Note: the PDK is modified. The flow below ran on ASAP7 with modified .lib files, in which the cells' delays, pin capacitances and power were randomly rescaled. The results are therefore not those of the original ASAP7. The other PDK files (.lef, .gds, wire RC) are unchanged.

$ cat src/rtl/wave_generator_dds_if.sv
`default_nettype none
// ============================================================================
//  Module      : wave_generator_dds_if
//  Description : Control/sample bundle for the DDS wave generator.
//                master : drives en, sw, freq_ctrl, duty, amp;
//                         observes wave_out, sync_out
//                slave  : the generator itself
//  Signals     : en        - 1 = phase accumulator advances
//                sw        - mode: 00 square, 01 triangle, 10 saw, 11 pulse
//                freq_ctrl - phase increment per clock (FCW_W bits)
//                duty      - pulse-mode high threshold (OUT_W bits)
//                amp       - amplitude scale (OUT_W bits)
//                wave_out  - registered output sample (OUT_W bits)
//                sync_out  - strobe on the first sample of each period
//  Revision    : 1.0 - initial release
// ============================================================================
interface wave_generator_dds_if #(
  parameter int OUT_W = 8,
  parameter int FCW_W = 16
);
  logic             en;
  logic [1:0]       sw;
  logic [FCW_W-1:0] freq_ctrl;
  logic [OUT_W-1:0] duty;
  logic [OUT_W-1:0] amp;
  logic [OUT_W-1:0] wave_out;
  logic             sync_out;

  modport master (
    output en, sw, freq_ctrl, duty, amp,
    input  wave_out, sync_out
  );

  modport slave (
    input  en, sw, freq_ctrl, duty, amp,
    output wave_out, sync_out
  );
endinterface
`default_nettype wire

$ cat src/rtl/wave_generator_dds.sv
`default_nettype none
// ============================================================================
//  Module      : wave_generator_dds
//  Description : Phase-accumulator waveform generator. Produces square,
//                triangle, sawtooth or programmable-duty pulse samples with
//                runtime amplitude scaling. Mode, frequency, duty and
//                amplitude are held in active registers that only reload at
//                a period boundary (or while disabled / stalled), so changes
//                never cut a period short.
//  Ports       : clk_100kHz - system clock, rising edge
//                rst_       - asynchronous active-high reset
//                bus        - wave_generator_dds_if.slave (controls/samples)
//  Revision    : 1.0 - initial release
// ============================================================================
module wave_generator_dds #(
  parameter int OUT_W = 8,
  parameter int ACC_W = 16,
  parameter int FCW_W = 16
) (
  input  wire logic clk_100kHz,
  input  wire logic rst_,
  wave_generator_dds_if.slave bus
);

  localparam logic [1:0]       c_MODE_SQUARE = 2'b00;
  localparam logic [1:0]       c_MODE_TRI    = 2'b01;
  localparam logic [1:0]       c_MODE_SAW    = 2'b10;
  localparam logic [1:0]       c_MODE_PULSE  = 2'b11;
  localparam logic [OUT_W-1:0] c_MAX         = {OUT_W{1'b1}};
  localparam logic [OUT_W-1:0] c_HALF        = {1'b1, {(OUT_W-1){1'b0}}};
  localparam logic [FCW_W-1:0] c_FCW_RST     = FCW_W'(1);

  // Active (shadow) registers
  logic [1:0]       r_mode_a;
  logic [FCW_W-1:0] r_fcw_a;
  logic [OUT_W-1:0] r_duty_a;
  logic [OUT_W-1:0] r_amp_a;

  logic [ACC_W-1:0] r_acc;
  logic [OUT_W-1:0] r_wave;
  logic             r_wrap;
  logic             r_sync;

  logic [ACC_W:0]     w_sum;
  logic               w_wrap;
  logic               w_load;
  logic [OUT_W-1:0]   w_phase;
  logic [OUT_W-1:0]   w_tri;
  logic [OUT_W-1:0]   w_raw;
  logic [OUT_W:0]     w_amp_p1;
  logic [2*OUT_W:0]   w_prod;
  logic [OUT_W-1:0]   w_scaled;

  // One extra bit on the add exposes the carry that marks a period boundary.
  assign w_sum  = {1'b0, r_acc} + {{(ACC_W + 1 - FCW_W){1'b0}}, r_fcw_a};
  assign w_wrap = bus.en & w_sum[ACC_W];

  // Reload while disabled (track inputs), on a stalled zero increment
  // (otherwise a zero fcw could never be escaped), or on a wrap.
  assign w_load = ~bus.en | (r_fcw_a == '0) | w_wrap;

  assign w_phase = r_acc[ACC_W-1 -: OUT_W];
  assign w_tri   = {w_phase[OUT_W-2:0], 1'b0};

  always_comb begin
    w_raw = '0;
    case (r_mode_a)
      c_MODE_SQUARE: w_raw = w_phase[OUT_W-1] ? '0 : c_MAX;
      c_MODE_TRI:    w_raw = w_phase[OUT_W-1] ? ~w_tri : w_tri;
      c_MODE_SAW:    w_raw = w_phase;
      c_MODE_PULSE:  w_raw = (w_phase < r_duty_a) ? c_MAX : '0;
      default:       w_raw = '0;
    endcase
  end

  // raw * (amp+1) >> OUT_W : amp = MAX reproduces raw exactly, and the
  // result never exceeds MAX so the truncation to OUT_W bits is lossless.
  assign w_amp_p1 = {1'b0, r_amp_a} + (OUT_W + 1)'(1);
  assign w_prod   = {{(OUT_W + 1){1'b0}}, w_raw} * {{OUT_W{1'b0}}, w_amp_p1};
  assign w_scaled = OUT_W'(w_prod >> OUT_W);

  always_ff @(posedge clk_100kHz or posedge rst_) begin
    if (rst_) begin
      r_acc    <= '0;
      r_mode_a <= c_MODE_SQUARE;
      r_fcw_a  <= c_FCW_RST;
      r_duty_a <= c_HALF;
      r_amp_a  <= c_MAX;
      r_wave   <= '0;
      r_wrap   <= 1'b0;
      r_sync   <= 1'b0;
    end else begin
      if (bus.en) begin
        r_acc <= w_sum[ACC_W-1:0];
      end
      if (w_load) begin
        r_mode_a <= bus.sw;
        r_fcw_a  <= bus.freq_ctrl;
        r_duty_a <= bus.duty;
        r_amp_a  <= bus.amp;
      end
      r_wave <= w_scaled;
      // The wrap edge updates acc; the sample of that post-wrap phase
      // appears one edge later, so the strobe needs two stages.
      r_wrap <= w_wrap;
      r_sync <= r_wrap;
    end
  end

  assign bus.wave_out = r_wave;
  assign bus.sync_out = r_sync;

endmodule
`default_nettype wire

$ cat src/flat_wrapper.sv
// flat-port wrapper written by rule: the top's interface ports become plain ports
module wave_generator_dds_flat 
#(
  parameter int OUT_W = 8,
  parameter int ACC_W = 16,
  parameter int FCW_W = 16
)
  (clk_100kHz, rst_, bus_en, bus_sw, bus_freq_ctrl, bus_duty, bus_amp, bus_wave_out, bus_sync_out);
  wave_generator_dds_if #(.OUT_W(OUT_W), .FCW_W(FCW_W)) bus_i ();
  input  wire logic clk_100kHz;
  input  wire logic rst_;
  input wire logic [$bits(bus_i.en)-1:0] bus_en;
  input wire logic [$bits(bus_i.sw)-1:0] bus_sw;
  input wire logic [$bits(bus_i.freq_ctrl)-1:0] bus_freq_ctrl;
  input wire logic [$bits(bus_i.duty)-1:0] bus_duty;
  input wire logic [$bits(bus_i.amp)-1:0] bus_amp;
  output wire logic [$bits(bus_i.wave_out)-1:0] bus_wave_out;
  output wire logic [$bits(bus_i.sync_out)-1:0] bus_sync_out;
  assign bus_i.en = bus_en;
  assign bus_i.sw = bus_sw;
  assign bus_i.freq_ctrl = bus_freq_ctrl;
  assign bus_i.duty = bus_duty;
  assign bus_i.amp = bus_amp;
  assign bus_wave_out = bus_i.wave_out;
  assign bus_sync_out = bus_i.sync_out;
  wave_generator_dds #(.OUT_W(OUT_W), .ACC_W(ACC_W), .FCW_W(FCW_W)) u_core (.clk_100kHz(clk_100kHz), .rst_(rst_), .bus(bus_i));
endmodule
$ cat config.mk
export PLATFORM = asap7
export DESIGN_NAME = wave_generator_dds_flat
export DESIGN_NICKNAME = d
export VERILOG_FILES = /design/src/rtl/wave_generator_dds_if.sv /design/src/rtl/wave_generator_dds.sv /design/src/flat_wrapper.sv
export SDC_FILE = /design/constraint.sdc
export NUM_CORES = 1
export LEC_CHECK = 0
export BUFFER_PORTS_ARGS = -buffer_cell BUFx4_ASAP7_75t_R
export CORE_MARGIN = 1
export CORE_UTILIZATION = 63
export CORNER = TC
export DETAILED_ROUTE_END_ITERATION = 8
export GPL_ROUTABILITY_DRIVEN = 0
export PLACE_DENSITY = 0.85
export SLEW_MARGIN = 20
export SYNTH_ARGS = -nofsm -noshare
export SYNTH_HDL_FRONTEND = slang
export SYNTH_SLANG_ARGS = --single-unit
export TC_NLDM_LIB_FILES = /design/modified/asap7sc7p5t_AO_RVT_TT_nldm_211120.lib /design/modified/asap7sc7p5t_INVBUF_RVT_TT_nldm_220122.lib /design/modified/asap7sc7p5t_OA_RVT_TT_nldm_211120.lib /design/modified/asap7sc7p5t_SIMPLE_RVT_TT_nldm_211120.lib /design/modified/asap7sc7p5t_SEQ_RVT_TT_nldm_220123.lib
export TNS_END_PERCENT = 100
$ cat constraint.sdc
# times in ps, capacitances in fF
create_clock -name clk_100kHz -period 1790 [get_ports clk_100kHz]
set_input_delay 268.5 -clock clk_100kHz [delete_from_list [all_inputs] [get_ports clk_100kHz]]
set_output_delay 268.5 -clock clk_100kHz [all_outputs]
set_load 5 [all_outputs]
$ cat asap7_excerpts/config.mk
# Some lines of asap7/config.mk
# The design's config.mk overrides what is set with ?=.
export DONT_USE_CELLS          = *x1p*_ASAP7* *xp*_ASAP7*
export DONT_USE_CELLS          += SDF* ICG*
export MIN_ROUTING_LAYER       ?= M2
export MIN_CLK_ROUTING_LAYER   ?= M4
export MAX_ROUTING_LAYER       ?= M7
$ cat asap7_excerpts/tech.lef
# Some lines of asap7/lef/asap7_tech_1x_201209.lef
LAYER M1
  TYPE ROUTING ;
  DIRECTION VERTICAL ;
  PITCH 0.036 ;
  WIDTH 0.018 ;
END M1
LAYER M2
  TYPE ROUTING ;
  DIRECTION HORIZONTAL ;
  WIDTH 0.018 ;
  PITCH 0.045 0.036 ;
END M2
LAYER M3
  TYPE ROUTING ;
  DIRECTION VERTICAL ;
  PITCH 0.036 ;
  WIDTH 0.018 ;
END M3
LAYER M4
  TYPE ROUTING ;
  DIRECTION HORIZONTAL ;
  PITCH 0.048 ;
  WIDTH 0.024 ;
END M4
LAYER M5
  TYPE ROUTING ;
  DIRECTION VERTICAL ;
  PITCH 0.048 ;
  WIDTH 0.024 ;
END M5
LAYER M6
  TYPE ROUTING ;
  DIRECTION HORIZONTAL ;
  PITCH 0.064 ;
  WIDTH 0.032 ;
END M6
LAYER M7
  TYPE ROUTING ;
  DIRECTION VERTICAL ;
  PITCH 0.064 ;
  WIDTH 0.032 ;
  TYPE ROUTING ;
  DIRECTION VERTICAL ;
END M7
# Some lines of asap7/lef/asap7sc7p5t_28_R_1x_220121a.lef
SITE asap7sc7p5t
  CLASS CORE ;
  SIZE 0.054 BY 0.270 ;
END asap7sc7p5t
$ cat asap7_excerpts/setRC.tcl
# Some lines of asap7/setRC.tcl
# Resistance in kohm and capacitance in fF, per um of wire. Final timing uses extracted values instead.
set_layer_rc -layer M2 -resistance 4.62311E-02 -capacitance 1.84542E-01
set_layer_rc -layer M3 -resistance 3.63251E-02 -capacitance 1.53955E-01
set_layer_rc -layer M4 -resistance 2.03083E-02 -capacitance 1.89434E-01
set_layer_rc -layer M5 -resistance 1.93005E-02 -capacitance 1.71593E-01
set_layer_rc -layer M6 -resistance 1.18619E-02 -capacitance 1.76146E-01
set_layer_rc -layer M7 -resistance 1.25311E-02 -capacitance 1.47030E-01
set_wire_rc -signal -resistance 3.23151E-02 -capacitance 1.73323E-01
set_wire_rc -clock -resistance 5.13971E-02 -capacitance 1.44549E-01
$ cat asap7_excerpts/modified/cells.lib
/* modified .lib: these are not the original PDK's values */
/* Excerpt of the modified library that the flow read. Cells: for some kinds of gate, the type with
   the most instances after synthesis of the first run. Some cells of the worst setup path after
   layout of the first run are included. Some of that path's arcs have their delay table, with only
   the index points near the path's slews and loads. Of an arc's conditions, only those that set its
   delay on the path are kept. Further tables are examples, with their first few index points only.
   All files have the units and conditions of the first. Other cells, attributes and tables are
   omitted. */
/* /design/modified/asap7sc7p5t_AO_RVT_TT_nldm_211120.lib (modified) */
library (asap7sc7p5t_AO_RVT_TT_nldm_211120) {
  delay_model : table_lookup;
  capacitive_load_unit (1,ff);
  leakage_power_unit : "1pW";
  time_unit : "1ps";
  voltage_unit : "1V";
  nom_voltage : 0.7;
  lu_table_template (delay_template_7x7_x1) {
    variable_1 : input_net_transition;
    variable_2 : total_output_net_capacitance;
  }
  cell (AO21x1_ASAP7_75t_R) {
    area : 0.08748;
    leakage_power () {
      value : 66.7332;
    }
    pin (Y) {
      direction : output;
      function : "(A1 * A2) + (B)";
    }
    pin (A1) {
      direction : input;
      capacitance : 0.539344;
      rise_capacitance : 0.539344;
      fall_capacitance : 0.531055;
    }
    pin (A2) {
      direction : input;
      capacitance : 0.552919;
      rise_capacitance : 0.552919;
      fall_capacitance : 0.552522;
    }
    pin (B) {
      direction : input;
      capacitance : 0.553615;
      rise_capacitance : 0.547575;
      fall_capacitance : 0.553615;
    }
  }
  cell (AO221x1_ASAP7_75t_R) {
    area : 0.1458;
    pin (Y) {
      direction : output;
      function : "(A1 * A2) + (B1 * B2) + (C)";
      timing () {
        related_pin : "B1";
        timing_sense : positive_unate;
        timing_type : combinational;
        when : "(A1 * !A2 * B2 * !C)";
        cell_fall (delay_template_7x7_x1) {
          index_1 ("10, 20");
          index_2 ("1.44, 2.88");
          values ( \
            "29.8172, 35.3901", \
            "32.318, 37.8905" \
          );
        }
      }
    }
    pin (A1) {
      direction : input;
      capacitance : 0.457753;
      rise_capacitance : 0.450973;
      fall_capacitance : 0.457753;
    }
    pin (A2) {
      direction : input;
      capacitance : 0.424478;
      rise_capacitance : 0.42233;
      fall_capacitance : 0.424478;
    }
    pin (B1) {
      direction : input;
      capacitance : 0.502301;
      rise_capacitance : 0.502116;
      fall_capacitance : 0.502301;
    }
    pin (B2) {
      direction : input;
      capacitance : 0.470405;
      rise_capacitance : 0.470405;
      fall_capacitance : 0.465023;
    }
    pin (C) {
      direction : input;
      capacitance : 0.467208;
      rise_capacitance : 0.460994;
      fall_capacitance : 0.467208;
    }
  }
}
/* /design/modified/asap7sc7p5t_INVBUF_RVT_TT_nldm_220122.lib (modified) */
library (asap7sc7p5t_INVBUF_RVT_TT_nldm_211120) {
  lu_table_template (delay_template_7x7_x1) {
    variable_1 : input_net_transition;
    variable_2 : total_output_net_capacitance;
  }
  cell (BUFx2_ASAP7_75t_R) {
    area : 0.0729;
    leakage_power () {
      value : 81.8556;
    }
    pin (Y) {
      direction : output;
      function : "A";
      timing () {
        related_pin : "A";
        timing_sense : positive_unate;
        timing_type : combinational;
        cell_rise (delay_template_7x7_x1) {
          index_1 ("5, 10, 20");
          index_2 ("1.44, 2.88, 5.76");
          values ( \
            "14.911, 17.8304, 23.0911", \
            "16.4762, 19.3343, 24.6914", \
            "19.3207, 22.1981, 27.4355" \
          );
        }
      }
    }
    pin (A) {
      direction : input;
      capacitance : 0.539622;
      rise_capacitance : 0.539622;
      fall_capacitance : 0.539572;
    }
  }
  cell (INVx1_ASAP7_75t_R) {
    area : 0.04374;
    leakage_power () {
      value : 34.2764;
    }
    pin (Y) {
      direction : output;
      function : "!A";
    }
    pin (A) {
      direction : input;
      capacitance : 0.818305;
      rise_capacitance : 0.818305;
      fall_capacitance : 0.817934;
    }
  }
  cell (INVx5_ASAP7_75t_R) {
    area : 0.10206;
    pin (Y) {
      direction : output;
      function : "!A";
      timing () {
        related_pin : "A";
        timing_sense : negative_unate;
        timing_type : combinational;
        cell_fall (delay_template_7x7_x1) {
          index_1 ("80, 160");
          index_2 ("2.88, 5.76");
          values ( \
            "14.997, 20.5312", \
            "19.2803, 26.968" \
          );
        }
      }
    }
    pin (A) {
      direction : input;
      capacitance : 3.83789;
      rise_capacitance : 3.83717;
      fall_capacitance : 3.83789;
    }
  }
}
/* /design/modified/asap7sc7p5t_OA_RVT_TT_nldm_211120.lib (modified) */
library (asap7sc7p5t_OA_RVT_TT_nldm_211120) {
  lu_table_template (delay_template_7x7_x1) {
    variable_1 : input_net_transition;
    variable_2 : total_output_net_capacitance;
  }
  cell (OA21x2_ASAP7_75t_R) {
    area : 0.10206;
    leakage_power () {
      value : 128.032;
    }
    pin (Y) {
      direction : output;
      function : "(A1 * B) + (A2 * B)";
    }
    pin (A1) {
      direction : input;
      capacitance : 0.515856;
      rise_capacitance : 0.508845;
      fall_capacitance : 0.515856;
    }
    pin (A2) {
      direction : input;
      capacitance : 0.543949;
      rise_capacitance : 0.543049;
      fall_capacitance : 0.543949;
    }
    pin (B) {
      direction : input;
      capacitance : 0.532568;
      rise_capacitance : 0.532568;
      fall_capacitance : 0.525553;
    }
  }
  cell (OA222x2_ASAP7_75t_R) {
    area : 0.17496;
    pin (Y) {
      direction : output;
      function : "(A1 * B1 * C1) + (A1 * B1 * C2) + (A1 * B2 * C1) + (A1 * B2 * C2) + (A2 * B1 * C1) + (A2 * B1 * C2) + (A2 * B2 * C1) + (A2 * B2 * C2)";
      timing () {
        related_pin : "A2";
        timing_sense : positive_unate;
        timing_type : combinational;
        when : "(!A1 * !B1 * B2 * !C1 * C2)";
        cell_fall (delay_template_7x7_x1) {
          index_1 ("10, 20, 40, 80");
          index_2 ("1.44, 2.88");
          values ( \
            "37.0258, 41.9981", \
            "40.1288, 45.0925", \
            "46.2026, 51.1664", \
            "55.8033, 61.0603" \
          );
        }
      }
    }
    pin (A1) {
      direction : input;
      capacitance : 0.547836;
      rise_capacitance : 0.547726;
      fall_capacitance : 0.547836;
    }
    pin (A2) {
      direction : input;
      capacitance : 0.50725;
      rise_capacitance : 0.50092;
      fall_capacitance : 0.50725;
    }
    pin (B1) {
      direction : input;
      capacitance : 0.506475;
      rise_capacitance : 0.506475;
      fall_capacitance : 0.500479;
    }
    pin (B2) {
      direction : input;
      capacitance : 0.463988;
      rise_capacitance : 0.463126;
      fall_capacitance : 0.463988;
    }
    pin (C1) {
      direction : input;
      capacitance : 0.510088;
      rise_capacitance : 0.510088;
      fall_capacitance : 0.503342;
    }
    pin (C2) {
      direction : input;
      capacitance : 0.479124;
      rise_capacitance : 0.479124;
      fall_capacitance : 0.478777;
    }
  }
}
/* /design/modified/asap7sc7p5t_SIMPLE_RVT_TT_nldm_211120.lib (modified) */
library (asap7sc7p5t_SIMPLE_RVT_TT_nldm_211120) {
  lu_table_template (delay_template_7x7_x1) {
    variable_1 : input_net_transition;
    variable_2 : total_output_net_capacitance;
  }
  power_lut_template (power_template_7x7_x1) {
    variable_1 : input_transition_time;
    variable_2 : total_output_net_capacitance;
  }
  cell (AND2x2_ASAP7_75t_R) {
    area : 0.08748;
    leakage_power () {
      value : 166.262;
    }
    pin (Y) {
      direction : output;
      function : "(A * B)";
      timing () {
        related_pin : "A";
        timing_sense : positive_unate;
        timing_type : combinational;
        cell_fall (delay_template_7x7_x1) {
          index_1 ("40, 80");
          index_2 ("1.44, 2.88, 5.76");
          values ( \
            "26.2894, 28.9146, 33.2843", \
            "34.4479, 37.2668, 41.8512" \
          );
        }
      }
    }
    pin (A) {
      direction : input;
      capacitance : 0.68149;
      rise_capacitance : 0.68149;
      fall_capacitance : 0.662845;
    }
    pin (B) {
      direction : input;
      capacitance : 0.742114;
      rise_capacitance : 0.741695;
      fall_capacitance : 0.742114;
    }
  }
  cell (FAx1_ASAP7_75t_R) {
    area : 0.20412;
    leakage_power () {
      value : 120.948;
    }
    pin (CON) {
      direction : output;
      function : "(!A * !B) + (!A * !CI) + (!B * !CI)";
      internal_power () {
        related_pin : "CI";
        when : "(!A * B)";
        rise_power (power_template_7x7_x1) {
          index_1 ("5, 10, 20");
          index_2 ("0.72, 1.44");
          values ( \
            "0.151674, 0.152263", \
            "0.150602, 0.15112", \
            "0.147328, 0.1489" \
          );
        }
      }
    }
    pin (SN) {
      direction : output;
      function : "(A * B * !CI) + (A * !B * CI) + (!A * B * CI) + (!A * !B * !CI)";
    }
    pin (A) {
      direction : input;
      capacitance : 1.73561;
      rise_capacitance : 1.73213;
      fall_capacitance : 1.73561;
    }
    pin (B) {
      direction : input;
      capacitance : 1.89687;
      rise_capacitance : 1.89607;
      fall_capacitance : 1.89687;
    }
    pin (CI) {
      direction : input;
      capacitance : 1.41974;
      rise_capacitance : 1.41768;
      fall_capacitance : 1.41974;
    }
  }
  cell (MAJx2_ASAP7_75t_R) {
    area : 0.13122;
    pin (Y) {
      direction : output;
      function : "(A * B) + (A * C) + (B * C)";
      timing () {
        related_pin : "B";
        timing_sense : positive_unate;
        timing_type : combinational;
        when : "(A * !C)";
        cell_fall (delay_template_7x7_x1) {
          index_1 ("20, 40");
          index_2 ("1.44, 2.88");
          values ( \
            "25.652, 28.4241", \
            "30.5916, 33.3369" \
          );
        }
      }
    }
    pin (A) {
      direction : input;
      capacitance : 0.567737;
      rise_capacitance : 0.567391;
      fall_capacitance : 0.567737;
    }
    pin (B) {
      direction : input;
      capacitance : 1.07132;
      rise_capacitance : 1.06283;
      fall_capacitance : 1.07132;
    }
    pin (C) {
      direction : input;
      capacitance : 0.91106;
      rise_capacitance : 0.91106;
      fall_capacitance : 0.910269;
    }
  }
  cell (NAND2x1_ASAP7_75t_R) {
    area : 0.08748;
    leakage_power () {
      value : 52.9166;
    }
    pin (Y) {
      direction : output;
      function : "(!A) + (!B)";
      timing () {
        related_pin : "A";
        timing_sense : negative_unate;
        timing_type : combinational;
        cell_rise (delay_template_7x7_x1) {
          index_1 ("20, 40");
          index_2 ("5.76, 11.52");
          values ( \
            "31.0095, 50.6401", \
            "37.6006, 57.0151" \
          );
        }
      }
    }
    pin (A) {
      direction : input;
      capacitance : 1.20802;
      rise_capacitance : 1.20802;
      fall_capacitance : 1.16384;
    }
    pin (B) {
      direction : input;
      capacitance : 1.2082;
      rise_capacitance : 1.20639;
      fall_capacitance : 1.2082;
    }
  }
  cell (NOR2x1_ASAP7_75t_R) {
    area : 0.08748;
    leakage_power () {
      value : 56.6233;
    }
    pin (Y) {
      direction : output;
      function : "(!A * !B)";
      timing () {
        related_pin : "B";
        timing_sense : negative_unate;
        timing_type : combinational;
        cell_rise (delay_template_7x7_x1) {
          index_1 ("10, 20, 40, 80");
          index_2 ("1.44, 2.88");
          values ( \
            "18.0757, 26.0888", \
            "22.4718, 30.7047", \
            "28.9877, 39.5621", \
            "37.4284, 51.5471" \
          );
        }
      }
    }
    pin (A) {
      direction : input;
      capacitance : 0.971319;
      rise_capacitance : 0.934831;
      fall_capacitance : 0.971319;
    }
    pin (B) {
      direction : input;
      capacitance : 0.986665;
      rise_capacitance : 0.986665;
      fall_capacitance : 0.984269;
    }
  }
  cell (OR2x2_ASAP7_75t_R) {
    area : 0.08748;
    leakage_power () {
      value : 120.149;
    }
    pin (Y) {
      direction : output;
      function : "(A) + (B)";
    }
    pin (A) {
      direction : input;
      capacitance : 0.516851;
      rise_capacitance : 0.505367;
      fall_capacitance : 0.516851;
    }
    pin (B) {
      direction : input;
      capacitance : 0.531179;
      rise_capacitance : 0.531179;
      fall_capacitance : 0.52995;
    }
  }
  cell (OR4x1_ASAP7_75t_R) {
    area : 0.10206;
    pin (Y) {
      direction : output;
      function : "(A) + (B) + (C) + (D)";
      timing () {
        related_pin : "D";
        timing_sense : positive_unate;
        timing_type : combinational;
        cell_fall (delay_template_7x7_x1) {
          index_1 ("10, 20");
          index_2 ("0.72, 1.44, 2.88");
          values ( \
            "31.6551, 35.064, 40.6062", \
            "33.2212, 36.6476, 42.1893" \
          );
        }
      }
    }
    pin (A) {
      direction : input;
      capacitance : 0.608098;
      rise_capacitance : 0.608098;
      fall_capacitance : 0.604348;
    }
    pin (B) {
      direction : input;
      capacitance : 0.562892;
      rise_capacitance : 0.551895;
      fall_capacitance : 0.562892;
    }
    pin (C) {
      direction : input;
      capacitance : 0.558733;
      rise_capacitance : 0.54777;
      fall_capacitance : 0.558733;
    }
    pin (D) {
      direction : input;
      capacitance : 0.578577;
      rise_capacitance : 0.565888;
      fall_capacitance : 0.578577;
    }
  }
  cell (TIEHIx1_ASAP7_75t_R) {
    area : 0.04374;
    leakage_power () {
      value : 0.596246;
    }
    pin (H) {
      direction : output;
      function : "1";
    }
  }
  cell (XNOR2x2_ASAP7_75t_R) {
    area : 0.16038;
    leakage_power () {
      value : 130.095;
    }
    pin (Y) {
      direction : output;
      function : "(A * B) + (!A * !B)";
      timing () {
        related_pin : "B";
        timing_sense : negative_unate;
        timing_type : combinational;
        when : "!A";
        cell_rise (delay_template_7x7_x1) {
          index_1 ("10, 20");
          index_2 ("1.44, 2.88");
          values ( \
            "26.4663, 29.3858", \
            "29.1228, 32.0644" \
          );
        }
      }
      internal_power () {
        related_pin : "B";
        when : "!A";
        rise_power (power_template_7x7_x1) {
          index_1 ("5, 10");
          index_2 ("1.44, 2.88, 5.76");
          values ( \
            "0.435825, 0.442801, 0.449656", \
            "0.432301, 0.438988, 0.445592" \
          );
        }
      }
    }
    pin (A) {
      direction : input;
      capacitance : 0.914296;
      rise_capacitance : 0.910289;
      fall_capacitance : 0.914296;
    }
    pin (B) {
      direction : input;
      capacitance : 0.883927;
      rise_capacitance : 0.883927;
      fall_capacitance : 0.785624;
    }
  }
}
/* /design/modified/asap7sc7p5t_SEQ_RVT_TT_nldm_220123.lib (modified) */
library (asap7sc7p5t_SEQ_RVT_TT_nldm_220123) {
  lu_table_template (delay_template_7x7) {
    variable_1 : input_net_transition;
    variable_2 : total_output_net_capacitance;
  }
  power_lut_template (passive_power_template_7x1) {
    variable_1 : input_transition_time;
  }
  cell (DFFASRHQNx1_ASAP7_75t_R) {
    area : 0.37908;
    leakage_power () {
      value : 302.983;
    }
    pin (QN) {
      direction : output;
      function : "IQN";
      timing () {
        related_pin : "CLK";
        timing_sense : non_unate;
        timing_type : rising_edge;
        cell_rise (delay_template_7x7) {
          index_1 ("10, 20, 40");
          index_2 ("11.52, 23.04");
          values ( \
            "107.219, 154.142", \
            "110.666, 157.43", \
            "116.331, 163.255" \
          );
        }
      }
    }
    pin (CLK) {
      direction : input;
      capacitance : 0.435125;
      rise_capacitance : 0.435125;
      fall_capacitance : 0.43343;
      internal_power () {
        when : "(!D * !RESETN * !SETN * !QN)";
        rise_power (passive_power_template_7x1) {
          index_1 ("5, 10, 20");
          values ( \
            "0.344448, 0.340699, 0.334404" \
          );
        }
      }
    }
    pin (D) {
      direction : input;
      capacitance : 0.527978;
      rise_capacitance : 0.527978;
      fall_capacitance : 0.52523;
    }
    pin (RESETN) {
      direction : input;
      capacitance : 0.695403;
      rise_capacitance : 0.695403;
      fall_capacitance : 0.693085;
    }
    pin (SETN) {
      direction : input;
      capacitance : 1.01468;
      rise_capacitance : 1.01261;
      fall_capacitance : 1.01468;
    }
    ff (IQN,IQNN) {
      clear : "!SETN";
      clocked_on : "CLK";
      next_state : "!D";
      preset : "!RESETN";
    }
  }
}
Results with the modified .lib:
; ---- Yosys cells after proc, flatten, opt, wreduce, memory -nomap -nowiden
; Cells that the tools add are included.
[classes]
add_sub_neg = 2
multipliers = 1
order_cmp = 1
n_eq_ne = 3
mux = 4
bitwise_logic = 5
reduce_logical = 2
[op_table]
columns = operator, count
row1 = one-hot mux 8 bit (4 select lines), 1
row2 = two-way mux 8 bit, 3
row3 = adder 16 x 16 -> 17 bit, 1
row4 = zero test 16 bit, 1
row5 = multiplier 8 x 9 -> 16 bit, 1
row6 = adder 8 x 1 -> 9 bit (second input constant), 1
row7 = less-than comparator 8 bit, 1
row8 = NOT 8 bit, 1
row9 = == test 2 bit (second input constant), 2
row10 = == test 2 x 1 -> 1 bit (second input constant), 1
row11 = zero test 2 bit, 1
row12 = bitwise OR 1 bit, 2
row13 = bitwise AND 1 bit, 1
row14 = NOT 1 bit, 1
[word_totals]
regBits = 60
input_bits = 37
out_inout_bits = 9

; ---- Logic depth before layout (Yosys ltp)
; Gate-level depths: netlist of the first run.
[logic_depth]
depth_word = 4
mapped_depth = 28

; ---- Worst setup path before layout of the first run
; No wires, ideal clock.
[synth_path]
path_type = register to register
start = register u_core.r_acc[13]
end = register u_core.r_wave[7] (netlist: u_core.bus.wave_out[7])
setup_time_ps = 21.7
arrival_ps = 781.7
required_ps = 1768.3
slack_ps = 986.6
path_stages_with_launch = 29
period_less_slack_ps = 803.4
path_cell_list = DFFASRHQNx1 BUFx6f INVx1 OA211x2 AO21x1 AO221x2 BUFx6f BUFx2 NAND2x1 BUFx2 AND2x2 MAJx2 AO32x1 BUFx2 FAx1 NOR2x1 FAx1 INVx1 OAI21x1 NOR2x1 NAND2x1 OR4x1 OA21x2 OA21x2 OA21x2 MAJx2 OA22x2 AO221x1 NAND2x1
[synth_between]
elab_chain_cells = 4
[synth_lines]
columns = item, line
row1 = from (decl), wave_generator_dds.sv:39  ; logic [ACC_W-1:0] r_acc;
row2 = from (signal assigned), wave_generator_dds.sv:94  ; r_acc <= w_sum[ACC_W-1:0];
row3 = less-than comparator 8 bit / NOT 8 bit (equally long branches), "wave_generator_dds.sv:71, wave_generator_dds.sv:69"
row4 = "two-way mux 8 bit, on equally long branches", "wave_generator_dds.sv:71, wave_generator_dds.sv:69"
row5 = one-hot mux 8 bit (4 select lines) *, wave_generator_dds.sv:67  ; case (r_mode_a)
row6 = multiplier 8 x 9 -> 16 bit *, wave_generator_dds.sv:79  ; assign w_prod = {{(OUT_W + 1){1'b0}}, w_raw} * {{OUT_W{1'b0}}, w_amp_p1};
row7 = via u_core.w_prod[15], wave_generator_dds.sv:51  ; logic [2*OUT_W:0] w_prod;
row8 = to (signal assigned), wave_generator_dds.sv:102  ; r_wave <= w_scaled;
row9 = to (decl), wave_generator_dds.sv:40  ; logic [OUT_W-1:0] r_wave;
; Mark *: on every way through the listed nets, which the timed path passes. The rest lies on a longest branch.
; A chain may end at the register's enable or synchronous reset.

; ---- Worst setup path after layout of the first run
[layout_path]
start = register u_core.r_acc[9]
end = register u_core.r_wave[7] (netlist: u_core.bus.wave_out[7])
; Same word-level chain as after synthesis.

; ---- Use of the excerpt's cells after synthesis of the first run
[synth_cells_by_type]
columns = cell, count, total_area_um2
row1 = INVx1, 74, 3.237
row2 = AO21x1, 65, 5.686
row3 = DFFASRHQNx1, 60, 22.745
row4 = XNOR2x2, 60, 9.623
row5 = NOR2x1, 57, 4.986
row6 = AND2x2, 50, 4.374
row7 = NAND2x1, 43, 3.762
row8 = FAx1, 33, 6.736
row9 = MAJx2, 25, 3.280
row10 = BUFx2, 25, 1.822
row11 = OA21x2, 19, 1.939
row12 = OR2x2, 16, 1.400
row13 = AO221x1, 6, 0.875
row14 = OA222x2, 1, 0.175
row15 = INVx5, 1, 0.102
row16 = OR4x1, 1, 0.102
row17 = TIEHIx1, 1, 0.044
row18 = types not in the excerpt (25), 104, 12.874
row19 = all cells, 641, 83.762

; ---- Slew, load and delay along the final worst setup path of the first run
; With extracted wires. A load is pins plus wire; the timer also models wire resistance, so a delay can differ from the table's value at that load.
[layout_path_start]
path_type = register to register
launch_clk_at_ps = 52.9
[layout_path_arcs]
columns = cell, arc, edges, input_wire_delay_ps, in_slew_ps, load_fF, cell_delay_ps, t_out_ps
row1 = DFFASRHQNx1, CLK -> QN, rise -> rise, 0.0, 18.2, 13.05, 115.4, 168.2
row2 = INVx5, A -> Y, rise -> fall, 1.9, 132.1, 3.86, 20.0, 190.1
row3 = OA222x2, A2 -> Y, fall -> fall, 0.3, 26.5, 0.51, 38.9, 229.3
row4 = AO22x1, B1 -> Y, fall -> fall, 0.0, 13.0, 0.52, 24.6, 254.0
row5 = AO221x2, A2 -> Y, fall -> fall, 0.0, 9.2, 17.55, 63.7, 317.7
row6 = AND2x2, A -> Y, fall -> fall, 2.7, 69.0, 5.38, 38.8, 359.2
row7 = NAND2x1, A -> Y, fall -> rise, 0.2, 20.5, 11.11, 48.8, 408.2
row8 = NOR2x1, A -> Y, rise -> fall, 1.2, 93.7, 1.24, 42.2, 451.5
row9 = OA21x2, A2 -> Y, fall -> fall, 0.1, 42.7, 0.66, 40.9, 492.5
row10 = AO21x1, B -> Y, fall -> fall, 0.1, 12.7, 1.76, 25.3, 517.8
row11 = XNOR2x2, B -> Y, fall -> rise, 0.2, 17.5, 1.97, 29.5, 547.5
row12 = FAx1, B -> SN, rise -> rise, 0.1, 13.8, 0.96, 31.6, 579.2
row13 = [... 3 more ...], -, -, -, -, -, -, -
row14 = INVx1, A -> Y, fall -> rise, 0.1, 24.3, 2.24, 19.6, 661.5
row15 = OAI21x1, A2 -> Y, rise -> fall, 0.2, 25.3, 1.92, 19.6, 681.3
row16 = NOR2x1, B -> Y, fall -> rise, 0.3, 29.2, 2.55, 32.6, 714.1
row17 = NAND2x1, B -> Y, rise -> fall, 0.1, 43.1, 0.73, 11.4, 725.6
row18 = OR4x1, D -> Y, fall -> fall, 0.1, 13.0, 0.77, 32.3, 758.1
row19 = OA21x2, B -> Y, fall -> fall, 0.1, 12.6, 0.60, 22.2, 780.3
row20 = OA21x2, B -> Y, fall -> fall, 0.0, 10.9, 1.41, 23.4, 803.8
row21 = OA21x2, A1 -> Y, fall -> fall, 0.2, 13.8, 3.28, 37.4, 841.3
row22 = MAJx2, B -> Y, fall -> fall, 0.6, 22.4, 2.35, 27.9, 869.8
row23 = OA22x2, A1 -> Y, fall -> fall, 0.2, 12.5, 1.62, 33.6, 903.7
row24 = AO221x1, B1 -> Y, fall -> fall, 0.1, 15.6, 1.63, 31.9, 935.7
row25 = NAND2x1, B -> Y, fall -> rise, 0.3, 17.6, 0.61, 10.3, 946.2
[layout_path_end]
arrival_ps = 946.3
required_ps = 1826.0
slack_ps = 879.7

Results with the modified .lib:
==> impl_results.md, run 1 <==
- Placed standard-cell area: 90.4 µm²
- Cell at the root of the clock tree: BUFx4_ASAP7_75t_R
- Max Cap Viol: 0
- Core outline area: 130 µm²
- Worst setup path category: register to register
- Average detailed-routed wire length per instance: 1.74 µm
- Dominant combinational cell family by area after synthesis: simple AND/OR/NAND/NOR gates
- Number of standard cells after synthesis: 641
- Commonest cells after routing, fill and taps aside: INVx1_ASAP7_75t_R (73), AO21x1_ASAP7_75t_R (65), XNOR2x2_ASAP7_75t_R (60), DFFASRHQNx1_ASAP7_75t_R (60), TIEHIx1_ASAP7_75t_R (60)
- Register bit count reported by yosys: 60
- Clock sink count: 60
- Number of fill cells in the layout: 660
- Number of setup buffers added after CTS: 0
- Count of buffers inserted at the top-level ports: 45
- Antenna-violating nets left: 0
- Total count of hold-check failures in the final report: 0
- Crit-path slowest cell: DFFASRHQNx1_ASAP7_75t_R
- Number of global-route vias before repair: 5365
- Fraction of layout instances using a drive strength above 1: 0.373
- Min Clock Period, post-route: 910 ps
- Count of inserted antenna diode cells: 0
- Wire length on M4: 118 µm
- Simple-gate share of the synthesized area: 0.210
- XOR/XNOR Fraction of Synth Area: 0.148
- Buf/Inv on CP: 3
- DIE AREA: 183 µm²
- Chip width: 13.5 µm
- CP max FO: 22
- Detailed-placement wirelength estimate: 1.12 mm
- Synth warn: 1
- Total routed wire length on the M2 layer: 473 µm
- Fin nets: 794
- Number of top-level pins: 46
- CP endpoint kind: register
- HP Class: register to register
- Signed area change from the synthesized netlist to the final layout: 10.5%
- Number of rows created at floorplan: 42
- Routed WL: 1.41 mm
- Global routing usage summed across all routing layers: 0.102
- Number of max-slew violations in the final report: 0
- Maximum level of the CTS H-tree: 3
- Complex-gate fraction of the synthesized area: 0.170
- Cell family with the largest share of critical-path delay: compound AO/OA/AOI/OAI gates
- Commonest non-fill, non-tap cell in the layout: INVx1_ASAP7_75t_R
- Cell area after synthesis: 83.8 µm²
- Max incr delay on CP: 115 ps
- Finish-stage setup viols: 0
- Number of distinct library cells after synthesis: 42
- Seq/Total Area, Yosys: 0.272
- Mean number of vias per cell: 6.74
- Number of buffers inserted during clock tree synthesis: 9
- Router iterations before antenna repair: 4
- Worst Path Required: 1826 ps
- Largest net degree at the start of global routing: 61
- CTS clk-pin slew, worst paths: 19 ps
- Final setup skew: 3.78 ps
- Maximum clock frequency: 1100 MHz
- Adder and majority cell fraction of the synthesized area: 0.120
- Effective utilization at floorplan: 0.642
- Total gr overflow: 0
- Highest routed metal layer: M5
- Later-pin clock latency in the skew report: 54 ps
- Cell area after layout: 92.6 µm²
- Post-route worst hold slack: 47.4 ps
- TNS Setup: 0 ps
- Transition at the pin with the smallest max-transition slack: 179 ps
- First-iteration detailed-routing DRC count: 132
- Die outline height: 13.5 µm
- Startpoint types: register
- Post-synthesis average cell area: 0.131 µm²
- Total length of routed M3 wires: 774 µm
- Worst slew margin: 0.439
- Total number of vias: 5480
- Crit share post-route: 0.509
- Maximum root-to-sink buffer count: 2
- Clock tree from TritonCTS: built
- # hold bufs at CTS: 0
- Arrival time worst endpoint: 946 ps
- First-pass GRT wire length: 2.41 mm
- Run status: completed
- Setup repair after global routing missed its margin: no
- Crit-path most repeated cell: OA21x2_ASAP7_75t_R
- Count of cells resized by post-cts repair: 0
- Drc violations: 0
[flip-flops by register name, summed over array words and instances, names as in the netlist]
signal / flops
u_core.r_mode_a: 2
u_core.r_fcw_a: 16
u_core.r_acc: 16
u_core.r_duty_a: 8
u_core.r_wrap: 1
u_core.bus.wave_out: 8
u_core.bus.sync_out: 1
u_core.r_amp_a: 8
[worst reg2reg max path: stages (launching register included)]
cell and delay [ps]:
DFFASRHQNx1_ASAP7_75t_R 115, INVx5_ASAP7_75t_R 22, OA222x2_ASAP7_75t_R 39, AO22x1_ASAP7_75t_R 25, AO221x2_ASAP7_75t_R 64, AND2x2_ASAP7_75t_R 42, NAND2x1_ASAP7_75t_R 49, NOR2x1_ASAP7_75t_R 43
OA21x2_ASAP7_75t_R 41, AO21x1_ASAP7_75t_R 25, XNOR2x2_ASAP7_75t_R 30, FAx1_ASAP7_75t_R 32, INVx1_ASAP7_75t_R 18, FAx1_ASAP7_75t_R 44, INVx1_ASAP7_75t_R 20, OAI21x1_ASAP7_75t_R 20
NOR2x1_ASAP7_75t_R 33, NAND2x1_ASAP7_75t_R 11, OR4x1_ASAP7_75t_R 32, OA21x2_ASAP7_75t_R 22, OA21x2_ASAP7_75t_R 23, OA21x2_ASAP7_75t_R 38, MAJx2_ASAP7_75t_R 28, OA22x2_ASAP7_75t_R 34
AO221x1_ASAP7_75t_R 32, NAND2x1_ASAP7_75t_R 11
[path summary, 6_finish.rpt]
check	startpoint	depth (start not counted)	endpoint	slack (ps)
hold reg to reg	u_core.r_wrap	1	u_core.bus.sync_out	47
hold / removal	u_core.r_wrap	1	u_core.bus.sync_out	47
min in group asynchronous	rst_	3	u_core.bus.wave_out[6]	256
setup / recovery	u_core.r_acc[9]	25	u_core.bus.wave_out[7]	880
setup reg to reg	u_core.r_acc[9]	25	u_core.bus.wave_out[7]	880
max in group asynchronous	rst_	3	u_core.r_amp_a[1]	1433
[layer usage]
| metal | GRT usage | vias up |
|---|---|---|
| M7 | 0 | - |
| M6 | 0 | 0 |
| M5 | 0.0325 | 0 |
| M4 | 0.0289 | 41 |
| M3 | 0.224 | 286 |
| M2 | 0.211 | 3053 |
| M1 | - | 2100 |
[cell usage after synthesis]
cell type                instances  area share
AND2x2_ASAP7_75t_R              50       0.052
AND3x1_ASAP7_75t_R               9      0.0094
AND4x1_ASAP7_75t_R               5      0.0061
AND5x1_ASAP7_75t_R               2      0.0028
AO211x2_ASAP7_75t_R              1      0.0028
AO21x1_ASAP7_75t_R              65       0.068
AO221x1_ASAP7_75t_R              6       0.010
AO221x2_ASAP7_75t_R              1      0.0019
AO22x1_ASAP7_75t_R               4      0.0063
AO32x1_ASAP7_75t_R               5      0.0070
AOI211x1_ASAP7_75t_R             1      0.0021
AOI21x1_ASAP7_75t_R              6      0.0084
AOI22x1_ASAP7_75t_R              1      0.0017
BUFx12f_ASAP7_75t_R              1      0.0031
BUFx2_ASAP7_75t_R               25       0.022
BUFx3_ASAP7_75t_R                1      0.0010
BUFx4f_ASAP7_75t_R               1      0.0014
BUFx6f_ASAP7_75t_R               6       0.010
DFFASRHQNx1_ASAP7_75t_R         60        0.27
FAx1_ASAP7_75t_R                33       0.080
INVx1_ASAP7_75t_R               74       0.039
INVx2_ASAP7_75t_R                4      0.0028
INVx5_ASAP7_75t_R                1      0.0012
MAJx2_ASAP7_75t_R               25       0.039
NAND2x1_ASAP7_75t_R             43       0.045
NOR2x1_ASAP7_75t_R              57       0.060
NOR3x1_ASAP7_75t_R               1      0.0019
OA211x2_ASAP7_75t_R              8       0.011
OA21x2_ASAP7_75t_R              19       0.023
OA222x2_ASAP7_75t_R              1      0.0021
OA22x2_ASAP7_75t_R               6       0.010
OAI21x1_ASAP7_75t_R              7      0.0097
OAI22x1_ASAP7_75t_R              3      0.0052
OR2x2_ASAP7_75t_R               16       0.017
OR3x1_ASAP7_75t_R               12       0.013
OR3x2_ASAP7_75t_R                2      0.0024
OR4x1_ASAP7_75t_R                1      0.0012
TIEHIx1_ASAP7_75t_R              1     0.00052
XNOR2x1_ASAP7_75t_R              2      0.0042
XNOR2x2_ASAP7_75t_R             60        0.11
XOR2x1_ASAP7_75t_R               1      0.0021
XOR2x2_ASAP7_75t_R              14       0.027
[stage by stage]
step / worst slack [ps] / instances / utilization
5_1_grt: 843 / 813 / 0.710
6_report: 880 / 813 / 0.710
3_3_place_gp: 902 / 797 / 0.693
4_1_cts: 884 / 813 / 0.710
2_1_floorplan: 987 / 700 / -
3_5_place_dp: 884 / 797 / 0.693
[kinds of logic after synthesis]
family          Yosys count
fa+ha+maj                58
buf+inv                 113
flops                    60
xor+xnor                 77
simple gates            198
other cells               1
compound gates          134
[cell type report]
class,instances,area (µm²),area share
Multi-Input combinational cell,467,54.2,0.586
Sequential cell,60,22.7,0.246
Clock inverter,3,0.204,0.00221
Tap cell,84,2.45,0.0265
Tie cell,60,2.62,0.0284
Clock buffer,13,1.94,0.0210
Timing Repair Buffer,47,4.77,0.0515
Inverter,79,3.59,0.0388
Power of run 1 is left out: the tool's default activity adds up to more than one toggle a clock period on the data nets, which glitch-free logic cannot reach.
==> inputs of run 2 (changes only) <==
Settings changed: ABC_AREA set to 1, CORE_UTILIZATION 63 to 62, PLACE_DENSITY 0.85 to 0.83.
Clock period 1790 ps to 910 ps, I/O delays scaled along.
Results with the modified .lib:
==> run 2 against run 1 <==
- critical path depth is 3 lower
- critical path type unchanged
- die area is 2.3% higher
- sequential share of layout area is 0.29 points lower
- highest routed layer unchanged
- core utilization is 0.18 points higher
- area after synthesis is 1.1% higher
- global-route usage is 0.10 points lower
==> impl_results.md, run 2 <==
- Max Cap Viol: 0 (unchanged)
- Async set-reset flop share out of synthesis: 1.00 (unchanged)
- Drc violations: 0 (unchanged)
- Number of fill cells in the layout: 668 (+1.2%)
- Core outline area: 132 µm² (+0.94%)
- Number of top-level pins: 46 (unchanged)
- First-iteration detailed-routing DRC count: 92 (-30%)
- Area share of the largest cell type after synthesis: 0.269 (-0.00295)
- Router iterations before antenna repair: 4 (unchanged)
- Wire length on M4: 144 µm (+22%)
- Total routed wire length on the M2 layer: 542 µm (+15%)
- Simple-gate share of the synthesized area: 0.244 (+0.0341)
- Transition at the pin with the smallest max-transition slack: 185 ps (+5.32 ps)
- Number of standard cells after synthesis: 661 (+3.1%)
- Worst slew margin: 0.423 (-0.0166)
- Largest regs: u_core.r_acc (16), u_core.r_fcw_a (16)
- Startpoint types: register
- Die outline height: 13.7 µm (+1.2%)
- Register bit count reported by yosys: 60 (unchanged)
- Cell at the root of the clock tree: BUFx4_ASAP7_75t_R
- Number of global-route vias before repair: 5509 (+2.7%)
- Most common cell in the netlist: INVx1_ASAP7_75t_R
- Setup repair after global routing missed its margin: no
- Arrival time worst endpoint: 814 ps (-132 ps)
- Average detailed-routed wire length per instance: 1.74 µm (-0.17%)
- Top flip-flop cell by instance count after synthesis: DFFASRHQNx1_ASAP7_75t_R
- Number of setup buffers added after CTS: 0 (unchanged)
- Worst Path Required: 946 ps (-880 ps)
- XOR/XNOR Fraction of Synth Area: 0.142 (-0.00643)
- Routed WL: 1.46 mm (+2.9%)
- Adder and majority cell fraction of the synthesized area: 0.0811 (-0.0385)
- Final setup skew: 3.38 ps (-0.396 ps)
- Fraction of layout instances using a drive strength above 1: 0.318 (-0.0548)
- Largest net degree at the start of global routing: 61 (unchanged)
- Number of max-slew violations in the final report: 0 (unchanged)
- Dominant combinational cell family by area after synthesis: simple AND/OR/NAND/NOR gates
- CP endpoint kind: register
- Signed area change from the synthesized netlist to the final layout: 10.6% (about the same)
- DIE AREA: 187 µm² (+2.3%)
- Run status: completed
- List of most frequent post-synthesis cells: INVx1_ASAP7_75t_R (86), NAND2x1_ASAP7_75t_R (80), DFFASRHQNx1_ASAP7_75t_R (60)
- Later-pin clock latency in the skew report: 54 ps (about the same)
- Effective utilization at floorplan: 0.643 (+0.00101)
- Total length of routed M3 wires: 738 µm (-4.7%)
- Global routing usage summed across all routing layers: 0.101 (-0.00100)
- Clock tree from TritonCTS: built
- Worst setup path category: register to register
- Number of rows created at floorplan: 42 (unchanged)
- Commonest cells after routing, fill and taps aside: INVx1_ASAP7_75t_R (85), NAND2x1_ASAP7_75t_R (80), DFFASRHQNx1_ASAP7_75t_R (60), TIEHIx1_ASAP7_75t_R (60), XOR2x2_ASAP7_75t_R (55)
- Chip width: 13.7 µm (+1.2%)
- Fin nets: 819 (+3.1%)
- Crit share post-route: 0.855 (+0.346)
- Detailed-placement wirelength estimate: 1.15 mm (+2.2%)
- Total number of vias: 5677 (+3.6%)
- Clock sink count: 60 (unchanged)
- Total gr overflow: 0 (unchanged)
- Commonest non-fill, non-tap cell in the layout: INVx1_ASAP7_75t_R
- Number of standard cells in the layout, taps in and fillers out: 838 (+3.1%)
- Post-synthesis average cell area: 0.128 µm² (-2.0%)
- Min Clock Period, post-route: 778 ps (-132 ps)
- CTS clk-pin slew, worst paths: 19 ps (about the same)
- Post-route worst hold slack: 48.5 ps (+1.19 ps)
- Number of distinct library cells after synthesis: 36 (-14%)
- Antenna-violating nets left: 0 (unchanged)
- Mean number of vias per cell: 6.77 (+0.50%)
- Total instance count after detailed placement: 822 (+3.1%)
- Finish-stage setup viols: 0 (unchanged)
- Maximum level of the CTS H-tree: 3 (unchanged)
- Maximum root-to-sink buffer count: 2 (unchanged)
- Complex-gate fraction of the synthesized area: 0.183 (+0.0124)
- CP max FO: 21 (-4.5%)
- TNS Setup: 0 ps (unchanged)
- Count of cells resized by post-cts repair: 0 (unchanged)
- Count of inserted antenna diode cells: 0 (unchanged)
- Total count of hold-check failures in the final report: 0 (unchanged)
- Synth warn: 1 (unchanged)
- Number of buffers inserted during clock tree synthesis: 9 (unchanged)
- Maximum clock frequency: 1290 MHz (+17%)
- Count of buffers inserted at the top-level ports: 45 (unchanged)
- First-pass GRT wire length: 2.54 mm (+5.4%)
- # hold bufs at CTS: 0 (unchanged)
- Leading post-synthesis cells by cell area: DFFASRHQNx1_ASAP7_75t_R (27%), XOR2x2_ASAP7_75t_R (10%), NAND2x1_ASAP7_75t_R (8.3%)
- Seq/Total Area, Yosys: 0.269 (-0.00295)
- Cell area after synthesis: 84.7 µm² (+1.1%)
- Cell type with the largest total area after synthesis: DFFASRHQNx1_ASAP7_75t_R
- HP Class: register to register
[run 2: changes by cell type in the layout (fill, tap and decap cells not counted), moves of 22 or more]
cell,delta
NAND2x1_ASAP7_75t_R,+37
XNOR2x2_ASAP7_75t_R,-49
AND3x1_ASAP7_75t_R,+22
XOR2x2_ASAP7_75t_R,+41
MAJx2_ASAP7_75t_R,-24
NOR2x1_ASAP7_75t_R,-27
[run 2: worst paths after layout]
path,start,end,slack [ps],cells past startpoint
setup / recovery,u_core.r_acc[15],u_core.bus.wave_out[6],132,22
hold / removal,u_core.r_wrap,u_core.bus.sync_out,49,1
hold reg to reg,u_core.r_wrap,u_core.bus.sync_out,49,1
setup reg to reg,u_core.r_acc[15],u_core.bus.wave_out[6],132,22
min in group asynchronous,rst_,u_core.bus.sync_out,124,3
max in group asynchronous,rst_,u_core.r_amp_a[5],689,3
[run 2: layer usage]
layer / GRT usage / vias up / share of wire
M7: 0 / - / 0
M6: 0 / 0 / 0
M5: 0.0275 / 0 / 0.021
M4: 0.0237 / 29 / 0.099
M3: 0.204 / 346 / 0.51
M2: 0.237 / 3171 / 0.37
M1: - / 2131 / -
[run 2: logic make-up (layout without fill, tap and decap cells)]
logic type | Yosys count | after routing
simple gates | 227 | 227
compound gates | 142 | 142
buf+inv | 123 | 157
xor+xnor | 74 | 74
flops | 60 | 60
fa+ha+maj | 34 | 34
other cells | 1 | 60
[run 2: metrics by stage]
stage,setup slack (ps),instance area [µm²],util
after CTS,133,93.7,0.711
after floorplan,226,87.3,-
after detailed placement,137,91.9,0.698
final,132,93.7,0.711
after global routing,100,93.7,0.711
after global placement,162,91.9,0.698
[run 2: final cells by class]
cell class                 count  area (µm²)  share of cell area
tie                           60        2.62              0.0280
timing repair buffer          46        4.68              0.0500
sequential                    60        22.7               0.243
inverter                      95        4.42              0.0472
clock inverter                 4       0.277             0.00296
tap                           84        2.45              0.0262
multi-input combinational    477        55.0               0.587
clock buffer                  12        1.50              0.0160
[run 2: critical path: stages (launching register included)]
cell	delay [ps]
DFFASRHQNx1_ASAP7_75t_R	111
INVx1_ASAP7_75t_R	57
AOI211x1_ASAP7_75t_R	31
NAND2x1_ASAP7_75t_R	18
AOI21x1_ASAP7_75t_R	15
NAND2x2_ASAP7_75t_R	44
NAND2x1_ASAP7_75t_R	52
NAND2x1_ASAP7_75t_R	24
XNOR2x2_ASAP7_75t_R	36
AO32x1_ASAP7_75t_R	32
FAx1_ASAP7_75t_R	33
INVx1_ASAP7_75t_R	19
FAx1_ASAP7_75t_R	43
INVx1_ASAP7_75t_R	18
FAx1_ASAP7_75t_R	50
XOR2x2_ASAP7_75t_R	43
AND2x2_ASAP7_75t_R	18
INVx1_ASAP7_75t_R	10
OA21x2_ASAP7_75t_R	32
OAI21x1_ASAP7_75t_R	18
NAND3x1_ASAP7_75t_R	14
NAND2x1_ASAP7_75t_R	16
XOR2x1_ASAP7_75t_R	19
Power of run 2 is left out for the same reason.
==> inputs of run 3 (changes only) <==
Settings changed: GPL_TIMING_DRIVEN set to 0.
Results with the modified .lib:
==> run 3 against run 2 <==
- register-to-register slack better by 29 ps
- non-clock buffer count rose by 29
- fmax up 3.8%
- core utilization is 2.4 points higher
- flip-flop and latch count did not move
- clock-buffer cell count up 2
- sequential share of layout area fell by 0.80 points
- clock skew is 0.27 ps lower
- setup slack gained 29 ps
- final area increased by 3.4%
- via count rose by 2.5%
- die area unchanged
- largest cell class unchanged
==> impl_results.md, run 3 (synthesis results as in run 2) <==
- Run status: completed
- Commonest non-fill, non-tap cell in the layout: INVx1_ASAP7_75t_R
- Antenna-violating nets left: 0 (unchanged)
- HP Class: register to register
- Fraction of layout instances using a drive strength above 1: 0.344 (+0.0252)
- # hold bufs at CTS: 0 (unchanged)
- Total number of vias: 5818 (+2.5%)
- Mean number of vias per cell: 6.71 (-0.94%)
- Arrival time worst endpoint: 785 ps (-29 ps)
- Number of global-route vias before repair: 5698 (+3.4%)
- Number of setup buffers added after CTS: 0 (unchanged)
- Signed area change from the synthesized netlist to the final layout: 14.4%
- Router iterations before antenna repair: 4 (unchanged)
- Global routing usage summed across all routing layers: 0.107 (+0.00638)
- Core outline area: 132 µm² (unchanged)
- Count of cells resized by post-cts repair: 0 (unchanged)
- Number of rows created at floorplan: 42 (unchanged)
- CTS clk-pin slew, worst paths: 18 ps (about the same)
- Setup slack of the critical path after layout: 161 ps (+28.6 ps)
- DIE AREA: 187 µm² (unchanged)
- Final standard cell utilization of the core: 0.736 (+0.0241)
- Largest net degree at the start of global routing: 25 (-59%)
- Number of buffers inserted during clock tree synthesis: 9 (unchanged)
- Detailed-placement wirelength estimate: 1.24 mm (+8.0%)
- Die outline height: 13.7 µm (unchanged)
- Worst Path Required: 946 ps (about the same)
- Effective utilization at floorplan: 0.643 (unchanged)
- Cell at the root of the clock tree: BUFx4_ASAP7_75t_R
- TNS Setup: 0 ps (unchanged)
- Total length of routed M3 wires: 789 µm (+6.9%)
- CP max FO: 10 (-52%)
- Maximum clock frequency: 1330 MHz (+3.8%)
- Worst slew margin: 0.667 (+0.244)
- Total count of hold-check failures in the final report: 0 (unchanged)
- Total instance count after detailed placement: 851 (+3.5%)
- Routed WL: 1.56 mm (+7.4%)
- Setup repair after global routing missed its margin: no
- Clock tree from TritonCTS: built
- CP endpoint kind: register
- Count of inserted antenna diode cells: 0 (unchanged)
- Final setup skew: 3.12 ps (-0.266 ps)
- Largest regs: u_core.r_acc (16), u_core.r_fcw_a (16)
- First-pass GRT wire length: 2.67 mm (+5.1%)
- Startpoint types: register
- Fin nets: 848 (+3.5%)
- Average detailed-routed wire length per instance: 1.80 µm (+3.8%)
- Transition at the pin with the smallest max-transition slack: 107 ps (-78.1 ps)
- Max Cap Viol: 0 (unchanged)
- Later-pin clock latency in the skew report: 54 ps (about the same)
- Min Clock Period, post-route: 749 ps (-28.6 ps)
- First-iteration detailed-routing DRC count: 187 (+100%)
- Maximum root-to-sink buffer count: 2 (unchanged)
- Chip width: 13.7 µm (unchanged)
- Worst setup path category: register to register
- Count of buffers inserted at the top-level ports: 45 (unchanged)
- Total gr overflow: 0 (unchanged)
- Number of standard cells in the layout, taps in and fillers out: 867 (+3.5%)
- Drc violations: 0 (unchanged)
- Finish-stage setup viols: 0 (unchanged)
- Number of top-level pins: 46 (unchanged)
- Crit share post-route: 0.823 (-0.0314)
- Maximum level of the CTS H-tree: 3 (unchanged)
- Setup slack after placement: 172 ps (+35.5 ps)
- Total routed wire length on the M2 layer: 557 µm (+2.8%)
- Commonest cells after routing, fill and taps aside: INVx1_ASAP7_75t_R (85), NAND2x1_ASAP7_75t_R (80), DFFASRHQNx1_ASAP7_75t_R (60), TIEHIx1_ASAP7_75t_R (60), XOR2x2_ASAP7_75t_R (55)
- Number of max-slew violations in the final report: 0 (unchanged)
- Clock sink count: 60 (unchanged)
- Wire length on M4: 181 µm (+26%)
-- run 3: worst max-delay path, cell delays in order (launching register included) --
cell and delay [ps]:
DFFASRHQNx1_ASAP7_75t_R 87, INVx2_ASAP7_75t_R 24, AND2x2_ASAP7_75t_R 22, AOI21x1_ASAP7_75t_R 12
OAI21x1_ASAP7_75t_R 20, NAND2x1_ASAP7_75t_R 20, NAND2x2_ASAP7_75t_R 14, BUFx6f_ASAP7_75t_R 22
BUFx3_ASAP7_75t_R 26, AND2x2_ASAP7_75t_R 28, INVx1_ASAP7_75t_R 28, AND2x2_ASAP7_75t_R 26
FAx1_ASAP7_75t_R 35, INVx1_ASAP7_75t_R 21, FAx1_ASAP7_75t_R 34, INVx1_ASAP7_75t_R 19
FAx1_ASAP7_75t_R 43, INVx1_ASAP7_75t_R 17, FAx1_ASAP7_75t_R 51, XOR2x2_ASAP7_75t_R 43
AND2x2_ASAP7_75t_R 18, INVx1_ASAP7_75t_R 11, OA21x2_ASAP7_75t_R 32, OAI21x1_ASAP7_75t_R 20
NAND3x1_ASAP7_75t_R 15, NAND2x1_ASAP7_75t_R 17, XOR2x1_ASAP7_75t_R 19
-- run 3: worst paths after layout --
check	from	end	slack [ps]	cells past startpoint
min in group asynchronous	rst_	u_core.r_fcw_a[13]	104	2
worst max-delay path	u_core.r_acc[11]	u_core.bus.wave_out[6]	161	26
worst max register to register	u_core.r_acc[11]	u_core.bus.wave_out[6]	161	26
max in group asynchronous	rst_	u_core.r_amp_a[5]	710	3
worst min-delay path	u_core.r_wrap	u_core.bus.sync_out	49	1
worst min register to register	u_core.r_wrap	u_core.bus.sync_out	49	1
-- run 3: routing by layer --
metal / up-vias / track usage / share of wire
M3: 373 / 0.216 / 0.50
M4: 35 / 0.0291 / 0.12
M1: 2188 / - / -
M2: 3222 / 0.251 / 0.36
M5: 0 / 0.0278 / 0.022
M6: 0 / 0 / 0
M7: - / 0 / 0
-- run 3: cell type report --
type                            instances  area, µm²
Multi-Input combinational cell        477       55.0
Fill cell                             676       34.8
Sequential cell                        60       22.7
Timing Repair Buffer                   47       5.15
Inverter                               95       4.42
Tie cell                               60       2.62
Buffer                                 28       2.52
Tap cell                               84       2.45
Clock buffer                           14       1.85
Clock inverter                          2      0.117
-- run 3: metrics by stage --
stage	hold WS, ps	instance area [µm²]
3_5_place_dp	49.2	94.9
3_3_place_gp	48.9	94.3
2_1_floorplan	48.7	87.3
5_1_grt	51.8	96.8
4_1_cts	48.7	96.8
6_report	49.0	96.8
Power of run 3 is left out for the same reason.
